`src/rtl/frame_mem_arbiter.sv`:
```
// Arbiter for the single-port ZBT frame memory shared by display, camera and processing.
// One access per cycle; read data is steered back to its owner through a tag pipeline.
`timescale 1ns/1ps
module frame_mem_arbiter #(
  parameter int ADDR_W     = 19,
  parameter int DATA_W     = 36,
  parameter int READ_LAT   = 2,
  parameter int STARVE_MAX = 8
) (
  input  logic              i_clk,
  input  logic              i_rst_n,
  input  logic              i_cam_en,
  input  logic              i_proc_en,
  input  logic              i_disp_req,
  input  logic [ADDR_W-1:0] i_disp_addr,
  output logic              o_disp_grant,
  output logic              o_disp_rvalid,
  input  logic              i_cam_req,
  input  logic [ADDR_W-1:0] i_cam_addr,
  input  logic [DATA_W-1:0] i_cam_wdata,
  output logic              o_cam_grant,
  input  logic              i_proc_req,
  input  logic              i_proc_we,
  input  logic [ADDR_W-1:0] i_proc_addr,
  input  logic [DATA_W-1:0] i_proc_wdata,
  output logic              o_proc_grant,
  output logic              o_proc_rvalid,
  output logic [DATA_W-1:0] o_rdata,
  output logic [ADDR_W-1:0] o_mem_addr,
  output logic              o_mem_we,
  output logic [DATA_W-1:0] o_mem_wdata,
  input  logic [DATA_W-1:0] i_mem_rdata
);

  localparam int SW = $clog2(STARVE_MAX + 1);

  typedef enum logic [1:0] {
    TAG_NONE = 2'd0,
    TAG_DISP = 2'd1,
    TAG_PROC = 2'd2
  } tag_t;

  logic              w_d, w_c, w_p, w_promote;
  logic              w_disp_grant, w_cam_grant, w_proc_grant;
  tag_t              w_tag_in;
  logic [SW-1:0]     r_starve;
  tag_t              r_tag [READ_LAT+1];
  logic              r_disp_rvalid, r_proc_rvalid;
  logic [DATA_W-1:0] r_rdata;
  logic [ADDR_W-1:0] r_mem_addr;
  logic              r_mem_we;
  logic [DATA_W-1:0] r_mem_wdata;

  // Grants are forced low while reset is held so nothing is accepted during reset.
  always_comb begin
    w_d          = i_disp_req & i_rst_n;
    w_c          = i_cam_req & i_cam_en & i_rst_n;
    w_p          = i_proc_req & i_proc_en & i_rst_n;
    w_promote    = (r_starve == SW'(STARVE_MAX));
    w_disp_grant = w_d;
    w_proc_grant = w_p & ~w_d & (w_promote | ~w_c);
    w_cam_grant  = w_c & ~w_d & ~(w_promote & w_p);
    w_tag_in     = TAG_NONE;
    if (w_disp_grant)
      w_tag_in = TAG_DISP;
    else if (w_proc_grant && !i_proc_we)
      w_tag_in = TAG_PROC;
  end

  always_ff @(posedge i_clk or negedge i_rst_n) begin
    if (!i_rst_n) begin
      r_starve <= '0;
    end else if (!w_p || w_proc_grant) begin
      r_starve <= '0;
    end else if (!w_promote) begin
      r_starve <= r_starve + SW'(1);
    end
  end

  always_ff @(posedge i_clk or negedge i_rst_n) begin
    if (!i_rst_n) begin
      r_mem_addr  <= '0;
      r_mem_we    <= 1'b0;
      r_mem_wdata <= '0;
    end else begin
      r_mem_we <= 1'b0;
      if (w_disp_grant) begin
        r_mem_addr <= i_disp_addr;
      end else if (w_cam_grant) begin
        r_mem_addr  <= i_cam_addr;
        r_mem_we    <= 1'b1;
        r_mem_wdata <= i_cam_wdata;
      end else if (w_proc_grant) begin
        r_mem_addr  <= i_proc_addr;
        r_mem_we    <= i_proc_we;
        r_mem_wdata <= i_proc_wdata;
      end
    end
  end

  // Stage READ_LAT lines up with the cycle mem_rdata is valid for that access.
  always_ff @(posedge i_clk or negedge i_rst_n) begin
    if (!i_rst_n) begin
      for (int i = 0; i <= READ_LAT; i++) r_tag[i] <= TAG_NONE;
      r_disp_rvalid <= 1'b0;
      r_proc_rvalid <= 1'b0;
      r_rdata       <= '0;
    end else begin
      r_tag[0] <= w_tag_in;
      for (int i = 1; i <= READ_LAT; i++) r_tag[i] <= r_tag[i-1];
      r_disp_rvalid <= (r_tag[READ_LAT] == TAG_DISP);
      r_proc_rvalid <= (r_tag[READ_LAT] == TAG_PROC);
      if (r_tag[READ_LAT] != TAG_NONE) r_rdata <= i_mem_rdata;
    end
  end

  assign o_disp_grant  = w_disp_grant;
  assign o_cam_grant   = w_cam_grant;
  assign o_proc_grant  = w_proc_grant;
  assign o_disp_rvalid = r_disp_rvalid;
  assign o_proc_rvalid = r_proc_rvalid;
  assign o_rdata       = r_rdata;
  assign o_mem_addr    = r_mem_addr;
  assign o_mem_we      = r_mem_we;
  assign o_mem_wdata   = r_mem_wdata;

endmodule

```
`config.mk`:
```
export PLATFORM = asap7
export DESIGN_NAME = frame_mem_arbiter
export DESIGN_NICKNAME = d
export VERILOG_FILES = /design/src/rtl/frame_mem_arbiter.sv
export SDC_FILE = /design/constraint.sdc
export NUM_CORES = 1
export LEC_CHECK = 0
export ABC_AREA = 0
export BUFFER_PORTS_ARGS = -buffer_cell BUFx2_ASAP7_75t_R
export CAP_MARGIN = 20
export CORE_ASPECT_RATIO = 0.6
export CORE_UTILIZATION = 25
export CORNER = TC
export CTS_CLUSTER_SIZE = 12
export DETAILED_ROUTE_END_ITERATION = 8
export PLACE_DENSITY = 0.44
export SYNTH_ARGS = -nofsm -noshare
export SYNTH_HDL_FRONTEND = slang
export SYNTH_SLANG_ARGS = --single-unit
export TNS_END_PERCENT = 50
```
`constraint.sdc`:
```
# times in ps, capacitances in fF
create_clock -name i_clk -period 330 [get_ports i_clk]
set_input_delay 33 -clock i_clk [delete_from_list [all_inputs] [get_ports i_clk]]
set_output_delay 33 -clock i_clk [all_outputs]
set_load 1 [all_outputs]
```
# == Word-level counts from Yosys, hierarchy flattened ==
# Cells that the tools add are included.
# totals
ff_bits,104
out_inout_bits,97
wordCells,49
# classes
addsub,1
eq_ne,4
muxes,12
bitwise,14
n_reduce_logical,8
# ops
operator,n
two-way mux 36 bit,2
two-way mux 19 bit,3
AND 1 bit,10
two-way mux 4 bit,2
adder 4 x 1 -> 4 bit (second input constant),1
equality test 4 bit (second input constant),1
two-way mux 2 bit,2
nonzero test 2 bit,2
two-way mux 1 bit,3
NOT 1 bit,3
nonzero test 3 bit,1
equality test 2 x 1 -> 1 bit (second input constant),1
equality test 2 bit (second input constant),1
zero test 1 bit,2
!= test 2 x 1 -> 1 bit (second input constant),1
AND reduction 2 bit,1
logical AND 1 bit,1
logical OR 1 bit,1
OR 1 bit,1

# == Logic depth before layout (Yosys ltp) ==
# Gate-level depths: netlist of run 1.
# logic_depth
depth_word,8
mapped_depth,7

# == Least setup slack after synthesis of run 1 ==
# Ideal clock, no wire load.
# synth_timing
kind,register to register
startpoint,register r_starve[0]
endpoint,register r_mem_addr[14] (netlist: o_mem_addr[14])
arrival_time_ps,236.8
required_time_ps,321.3
path_slack_ps,84.5
stages_incl_launch_ff,8
path_buffers,3
cell_sequence,DFFASRHQNx1 BUFx6f NAND2x1 OR5x1 BUFx3 BUFx3 AND3x1 OR3x2
# synth_between
elab_chain_cells,6
# synth_lines
item,line_no,rtl
"start, declared",46,logic [SW-1:0] r_starve;
"start signal, assigned",76,r_starve <= r_starve + SW'(1);
equality test 4 bit *,59,w_promote = (r_starve == SW'(STARVE_MAX));
AND 1 bit,62,w_cam_grant = w_c & ~w_d & ~(w_promote & w_p);
NOT 1 bit,62,
AND 1 bit,62,
two-way mux 19 bit,89,end else if (w_cam_grant) begin
two-way mux 19 bit,87,if (w_disp_grant) begin
"end signal, assigned",88,r_mem_addr <= i_disp_addr;
"end signal, assigned",90,r_mem_addr <= i_cam_addr;
"end signal, assigned",94,r_mem_addr <= i_proc_addr;
"end, declared",50,logic [ADDR_W-1:0] r_mem_addr;
# Mark *: on every way between the ends. The rest lies on a longest branch, timed or not.
# A chain may end at the register's enable or synchronous reset.

# == Final worst setup path of run 1 ==
# layout_timing
startpoint,register r_starve[1]
endpoint,output o_cam_grant
# layout_between
elab_chain_cells,4
# layout_lines
item,line_no,rtl
equality test 4 bit,59,
AND 1 bit,62,
NOT 1 bit,62,
AND 1 bit,62,
"end, declared",21,"output logic o_cam_grant,"
# No other way between the ends.

==> results of run 1 <==
## how the worst min path moves through the flow
stage	endpoint	depth (start not counted)
after floorplan	o_disp_rvalid$_DFF_PN0_	0
after global placement	r_tag[1]$_DFF_PN0_	1
after detailed placement	r_tag[1]$_DFF_PN0_	1
after CTS	o_mem_wdata[20]$_DFFE_PN0P_	2
after global routing	o_mem_wdata[24]$_DFFE_PN0P_	2
final	o_mem_wdata[21]$_DFFE_PN0P_	2
## cells by family (layout without fill, tap and decap cells)
group,count (synthesis),in the layout,synth area share [%]
compound gates,115,115,15.3
buf+inv,147,442,10.1
flops,104,104,48.8
xor+xnor,2,2,0.397
other cells,1,104,0.0542
simple gates,225,225,25.4
## final cells by class
type,instances,area (µm²)
fillers,1666,208
flip-flops and latches,104,39.4
multi-input cells,342,33.2
repair buffers,322,24.1
inverters,104,4.55
tie cells,104,4.55
well taps,102,2.97
clock buffers,12,2.03
clock inverters,4,0.321
## power by group through the flow
stage	registers, mW	logic (mW)	clock network (mW)
6_report	0.424	0.308	0.259
3_5_place_dp	0.432	0.303	0
4_1_cts	0.424	0.312	0.267
2_1_floorplan	0.427	0.177	0
3_3_place_gp	0.433	0.305	0
5_1_grt	0.428	0.327	0.278
## stage by stage
step           worst slack, ps  power, mW  hold WS (ps)  util (%)
2_1_floorplan             84.5      0.604          11.8         -
3_3_place_gp              39.8      0.737          47.3      33.3
3_5_place_dp              38.9      0.735          47.2      33.3
4_1_cts                   15.9       1.00       0.00849      34.9
5_1_grt                   1.78       1.03         0.455      34.9
6_report                  16.0      0.991          3.18      34.9
## state kept, by name, summed over array words and instances, names as in the netlist
signal         cells
o_disp_rvalid      1
o_mem_addr        19
o_mem_wdata       36
o_mem_we           1
o_proc_rvalid      1
o_rdata           36
r_starve           4
r_tag              6
## cell usage in the layout, fill, tap and decap left out, types with 2 or more instances in the layout
master,instances
INVx4_ASAP7_75t_R,2
NOR2x1_ASAP7_75t_R,56
DFFASRHQNx1_ASAP7_75t_R,104
BUFx6f_ASAP7_75t_R,5
BUFx10_ASAP7_75t_R,2
TIEHIx1_ASAP7_75t_R,104
AND3x4_ASAP7_75t_R,2
INVx1_ASAP7_75t_R,104
NAND2x1_ASAP7_75t_R,40
AO21x1_ASAP7_75t_R,37
BUFx8_ASAP7_75t_R,10
AND3x1_ASAP7_75t_R,23
AND2x2_ASAP7_75t_R,4
BUFx2_ASAP7_75t_R,306
OR2x2_ASAP7_75t_R,37
OR3x1_ASAP7_75t_R,50
OA211x2_ASAP7_75t_R,55
OR3x2_ASAP7_75t_R,7
AO32x1_ASAP7_75t_R,19
BUFx3_ASAP7_75t_R,10
INVx3_ASAP7_75t_R,2
## metal layers
metal	vias to the layer above	share of wire, %	global-route usage (%)
M4	182	12	4.53
M2	3624	41	17.6
M5	2	8.5	3.61
M1	2620	-	-
M6	0	0	0
M3	459	39	12.1
M7	-	0	0
## repair_timing
| item | in CTS | in global routing |
|---|---|---|
| endpoints found under the setup margin | 1 | 0 |
| hold buffers | 37 | 0 |
| resized for setup | 1 | 0 |
| endpoints found under the hold margin | 38 | 0 |
==> impl_summary.md, run 1 <==
Setup path
The maximum fanout along the worst path is 22. At the worst endpoint, the required time is 297 ps. The slack of the worst reg-to-reg path is 63 ps. In this design, the stage delay of the slowest critical-path cell is 79 ps. STA classifies the critical path startpoint as a flip-flop. The launch point of the critical path is r_starve[1]$_DFFE_PN0P_. For the worst flop-to-flop path, the logic depth is 5.

The worst register-to-register path ends at o_mem_wdata[34]$_DFFE_PN0P_. Among cell families on the critical path, the largest total delay comes from simple AND/OR/NAND/NOR gates. On the critical path, the stage with the largest delay is an instance of DFFASRHQNx1_ASAP7_75t_R.

By startpoint and endpoint, the worst setup path is classified as reg -> out. The startpoint of the worst-slack reg-to-reg timing path is r_starve[1]$_DFFE_PN0P_. The arrival time at the worst endpoint is 281 ps. The number of logic stages on the critical path including buffering is 4.

The category of the worst setup path capture point is an output port. The count of buffering cells on the critical path with inverters included is 2. The critical path goes through INVx1 -> OR5x1 -> AND2x4 -> BUFx2. The end point of the critical path is o_cam_grant.

Timing
The final cycle utilization of the critical path is 95.2%. The hold violation total from the final report is 0. The worst path in the final design needs a cycle of 314 ps, including I/O delays and setup.

Setup violations remaining at the end of the flow were counted as 0. Setup repair after global routing left no endpoint under its margin. The max-slew violation count came to 0. For the pin with the worst max-slew slack, the measured transition is 150 ps.

After routing, the total negative slack on setup checks comes to 0 ps. The highest achievable clock rate is 3.18 GHz. In this run the tightest slew margin relative to its limit is 53.1%. The worst-case clock skew is 3.36 ps.

Clock network
TritonCTS built the clock tree. The number of levels the H-tree was split into is 3. Clock latency on the worst-skew pair, taken at its later pin, is 57 ps. Counting the buffers created by CTS gives 9. The total setup buffers inserted after CTS is 0. The clock transition at the register clock pins on the worst setup and hold paths after CTS is 21 ps. The cell chosen for the clock root is BUFx8_ASAP7_75t_R. The count of clock tree sinks is 104. The clock passes through at most 2 buffers.

Place
The global placement routability congestion is 0.562. The quantity of I/O buffers inserted on ports is 269. After detailed placement, the total cell area comes to 106 µm².

After legalization and detailed placement, the total HPWL measured 1840 µm. The count of placed standard cells including taps is 1,041.

Synth
The top cell type's share of synthesized area is 48.8%. Of all flip-flops after synthesis, the portion carrying an async set or reset was 100%. After synthesis, the most frequently instantiated cells are DFFASRHQNx1_ASAP7_75t_R (104), INVx1_ASAP7_75t_R (104), NOR2x1_ASAP7_75t_R (56). The synthesized design contains 104 register bits. The most instantiated flip-flop cell in the synthesis netlist is DFFASRHQNx1_ASAP7_75t_R.

The part of the Yosys area used for sequential elements is 48.8%. Ranked by total cell area, the synthesized netlist is headed by DFFASRHQNx1_ASAP7_75t_R (49%), OA211x2_ASAP7_75t_R (7.9%), NOR2x1_ASAP7_75t_R (6.1%), INVx1_ASAP7_75t_R (5.6%), OR3x1_ASAP7_75t_R (5.4%). The most area-hungry cell type in the Yosys netlist is DFFASRHQNx1_ASAP7_75t_R.

The Yosys warning count is 1. The distinct cell type count of the synthesized netlist is 29. The netlist area before placement is 80.8 µm².

A synthesized cell averages 0.136 µm². Synthesis produced 594 cells.

Detailed routing
Summed over all layers, the routed wires come to 2490 µm. Once detail routing completed, the nets flagged for antenna violations numbered 0. After the first detailed-routing iteration, the DRC count stood at 178. For this block, wires on M2 add up to 1020 µm. The remaining design rule violation count is 0. The number of search-and-repair iterations in the first detailed-routing pass is 4.

The total vias in the final route is 6,887. The via density per instance is 6.30. The M3 layer wire length in the routed design is 959 µm. The amount of wire on M4 after detailed routing is 297 µm. The routed wire length per instance is 2.27 µm.

Power
The worst supply voltage drop on vdd is 0.00270 V. The clock network fraction of design power is 26.1%. The proportion of power drawn by combinational gates is 31.1%. For this design the ratio of total power to cell area is 8910 nW/µm². The standby leakage power is 78.0 nW. The internal portion of the total power is 0.682 mW.

In this run switching power makes up 31.1% of total power. In this run the power spent charging and discharging nets is 0.308 mW. In this run, flip-flops and latches consume 42.8% of the power.

Global route
The remaining global-route overflow is 0. The pin count of the biggest net entering global routing is 90. The first global-routing pass estimated 3710 µm of wire. Global routing used 7.57% of the available tracks across all layers.

The via count of the first global-routing pass is 6,559.

Finish
The net count of the finished layout is 1,160. The area growth from synthesis to layout is 37.7%. The share of post-route cells with drive strength above 1 is 45.4%. The cell area after layout is 111 µm². After the flow finishes, the layout carries non-filler instances totaling 1,094. 0 antenna diodes ended up in the layout.

Floorplanning
The die is 15.9 µm tall. For this configuration, the core starts out at a cell density of 25.3%. In this run the core area contains 51 standard-cell rows. The die covers 401 µm². For this design the top-level I/O count stands at 270. The die is 25.2 µm wide. The placeable core region is 319 µm².

Hold path
The type of the most critical hold path is in -> async.

Job
The tool flagged a number of max-cap violations equal to 0.

Run status
The flow ran to the end, and the final reports show no timing, DRC or antenna violations.
(Power assumes the default switching activity.)
==> run 2: changes to the inputs <==
PLACE_DENSITY = 0.46   (was 0.44)
clock period = 280 ps   (was 330 ps; I/O delays follow)
==> impl_summary.md, run 2 (same netlist as run 1, synthesis figures left out) <==
Run status
The flow ran to the end, and the final reports show no timing, DRC or antenna violations.

Finish
The cell area after layout is 113 µm². The register cell area after layout is 39.4 µm². The area of combinational cells with multiple inputs is 33.3 µm².

The net count of the finished layout is 1,172. The repair_antennas step left the layout with diodes totalling 0. The post-route netlist has 46.0% of its cells at a drive strength greater than 1. The layout has 1,637 filler cells. In the layout the commonest cells are BUFx2_ASAP7_75t_R (307), INVx1_ASAP7_75t_R (104), DFFASRHQNx1_ASAP7_75t_R (104), TIEHIx1_ASAP7_75t_R (104), NOR2x1_ASAP7_75t_R (56). The area growth from synthesis to layout is 39.3%. The count of cells in the finished layout, fillers not included, comes to 1,106. The commonest non-fill, non-tap cell in the layout is BUFx2_ASAP7_75t_R.

Job
The tool flagged a number of max-cap violations equal to 0.

Timing
Hold timing on the final database bottoms out at a slack of 5.50 ps. The hold violation total from the final report is 0. The smallest setup slack after layout is 9.25 ps. The final setup violation count is 0. The final cycle utilization of the critical path is 96.7%. The worst-case clock skew is 3.69 ps. The clock period could shrink to 271 ps. The worst pin sits at a relative slew slack of 47.7%. Derived from the worst setup path, the maximum achievable clock frequency is 3.69 GHz. The actual slew at the worst max-slew pin is 167 ps. The max-slew violation count is 0. Setup repair after global routing could not meet its margin everywhere.

Detailed routing
In this run, the number of DRC markers left after iteration 0 of detailed routing was 143. For this run, design rule violations remaining after detail routing come to 0. The first detailed-routing pass ran for 4 iterations. The detailed router placed 7,003 vias in this run. Dividing the detail-routed via count by the number of cells gives 6.33. After detailed routing, the average wire length per cell comes to 2.26 µm. The sum of routed wire length over all layers is 2510 µm.

The number of nets with antenna violations after detailed routing is 0.

Floorplanning
The placeable core region is 319 µm². The initial standard-cell utilization of the core is 25.3%. The floorplan step set the die width to 25.2 µm. The die extent in y is 15.9 µm. The die covers 401 µm². After floorplanning, the core was divided into 51 placement rows. 270 I/O pins were placed.

Place
The cell area reported after detailed placement is 107 µm². The estimated wirelength of the detail-placed design is 1850 µm. The minimum setup slack after placement is 33.2 ps.

Input and output buffers added on the ports amount to 269. Once placement completed, the tool counted placed cells totaling 1,048. The global placement routability congestion is 0.552.

Clock network
For this design, the sink count on the clock tree is 104. The clock tree synthesis step divided the H-tree into 3 levels. The clock passes through at most 2 buffers.

The cell chosen for the clock root is BUFx8_ASAP7_75t_R. The later pin in the worst-skew pair is clocked with a latency of 58 ps. The number of buffers added by the clock tree synthesis step is 9. TritonCTS built the clock tree.

The clock transition at the register clock pins on the worst setup and hold paths after CTS is 20 ps.

Power
The standby leakage power is 80.6 nW. The worst supply voltage drop on vdd is 0.00277 V. Dividing total power by cell area gives a power density of 10,400 nW/µm². The design draws 1.17 mW.

Setup path
Walking the worst path, the cells encountered are NAND2x1 -> OR5x1 -> AND2x4 -> BUFx6f. STA puts the critical path data arrival time at 243 ps. The required time of the critical path is 252 ps. The sort of element at the start of the critical path is a flip-flop.

Together, buffers and inverters on the worst path number 1. By startpoint and endpoint, the worst setup path is classified as reg -> out. The slowest stage cell on the critical path is DFFASRHQNx1_ASAP7_75t_R.

The maximum fanout along the worst path is 6. The family of cells with the greatest summed delay on the critical path is simple AND/OR/NAND/NOR gates. The category of the worst setup path capture point is an output port. On the worst path, the slowest cell contributes a delay of 64 ps.

Global route
The first-pass GRT wire length is 3680 µm. The total global routing track utilization is 7.50%. The via count of the first global-routing pass is 6,800.

Entering global routing, the biggest net connects 83 pins. The total overflow left after global routing is 0.

Hold path
The type of the most critical hold path is in -> reg.
-- run 2: cell count changes in the layout (fill, tap and decap cells not counted) --
cell                delta
BUFx3_ASAP7_75t_R      +6
INVx3_ASAP7_75t_R      -1
INVx6_ASAP7_75t_R      +1
BUFx6f_ASAP7_75t_R     +6
INVx4_ASAP7_75t_R      -2
AND2x2_ASAP7_75t_R     +1
INVx5_ASAP7_75t_R      +1
BUFx10_ASAP7_75t_R     -1
BUFx2_ASAP7_75t_R      +1
-- run 2: what timing repair did --
action,4_1_cts,5_1_grt
pin swaps,1,3
hold buffers,38,0
resized for setup,1,2
setup buffers,0,3
endpoints found under the setup margin,1,1
hold endpoints to repair,41,0
cloned,0,1
-- run 2: cell type report --
cell class,count,share of cell area (%)
Clock buffer,13,1.87
Multi-Input combinational cell,343,29.6
Clock inverter,3,0.259
Tap cell,102,2.64
Tie cell,104,4.04
Timing Repair Buffer,333,22.5
Sequential cell,104,35.0
Inverter,104,4.04
-- run 2: worst reg2reg max path, stage delays in order, from the launching register on --
cell and delay [ps]:
DFFASRHQNx1_ASAP7_75t_R 64, BUFx3_ASAP7_75t_R 28, AND5x2_ASAP7_75t_R 44, BUFx6f_ASAP7_75t_R 30, OR3x1_ASAP7_75t_R 46, OA211x2_ASAP7_75t_R 26
-- run 2: power breakdown --
group | switching [mW] | total (mW) | internal [mW] | leakage, nW
sequential | 0.0510 | 0.499 | 0.448 | 18.1
clock | 0.158 | 0.307 | 0.150 | 3.19
combinational | 0.155 | 0.366 | 0.212 | 59.4
-- run 2: worst paths after layout --
path	startpoint	to	slack, ps	cells past startpoint
worst min register to register	r_tag[4]$_DFF_PN0_	r_tag[2]$_DFF_PN0_	44	1
worst max register to register	r_starve[0]$_DFFE_PN0P_	o_mem_wdata[14]$_DFFE_PN0P_	27	5
min in group asynchronous	i_rst_n	r_starve[3]$_DFFE_PN0P_	10	3
worst max-delay path	r_starve[2]$_DFFE_PN0P_	o_cam_grant	9	4
max in group asynchronous	i_rst_n	o_mem_wdata[26]$_DFFE_PN0P_	197	3
worst min-delay path	i_mem_rdata[13]	o_rdata[13]$_DFFE_PN0P_	6	3
-- run 2: stage by stage --
| stage | utilization, % | setup TNS (ps) |
|---|---|---|
| floorplan | - | 0 |
| global placement | 33.5 | 0 |
| detailed placement | 33.5 | 0 |
| CTS | 35.1 | 0 |
| global route | 35.3 | -1.65 |
| finish | 35.3 | 0 |
-- run 2: layer usage --
layer | global-route usage [%] | wire length, µm
M2 | 16.8 | 1020
M3 | 12.5 | 989
M4 | 4.63 | 310
M5 | 3.26 | 188
M6 | 0 | 0
M7 | 0 | 0
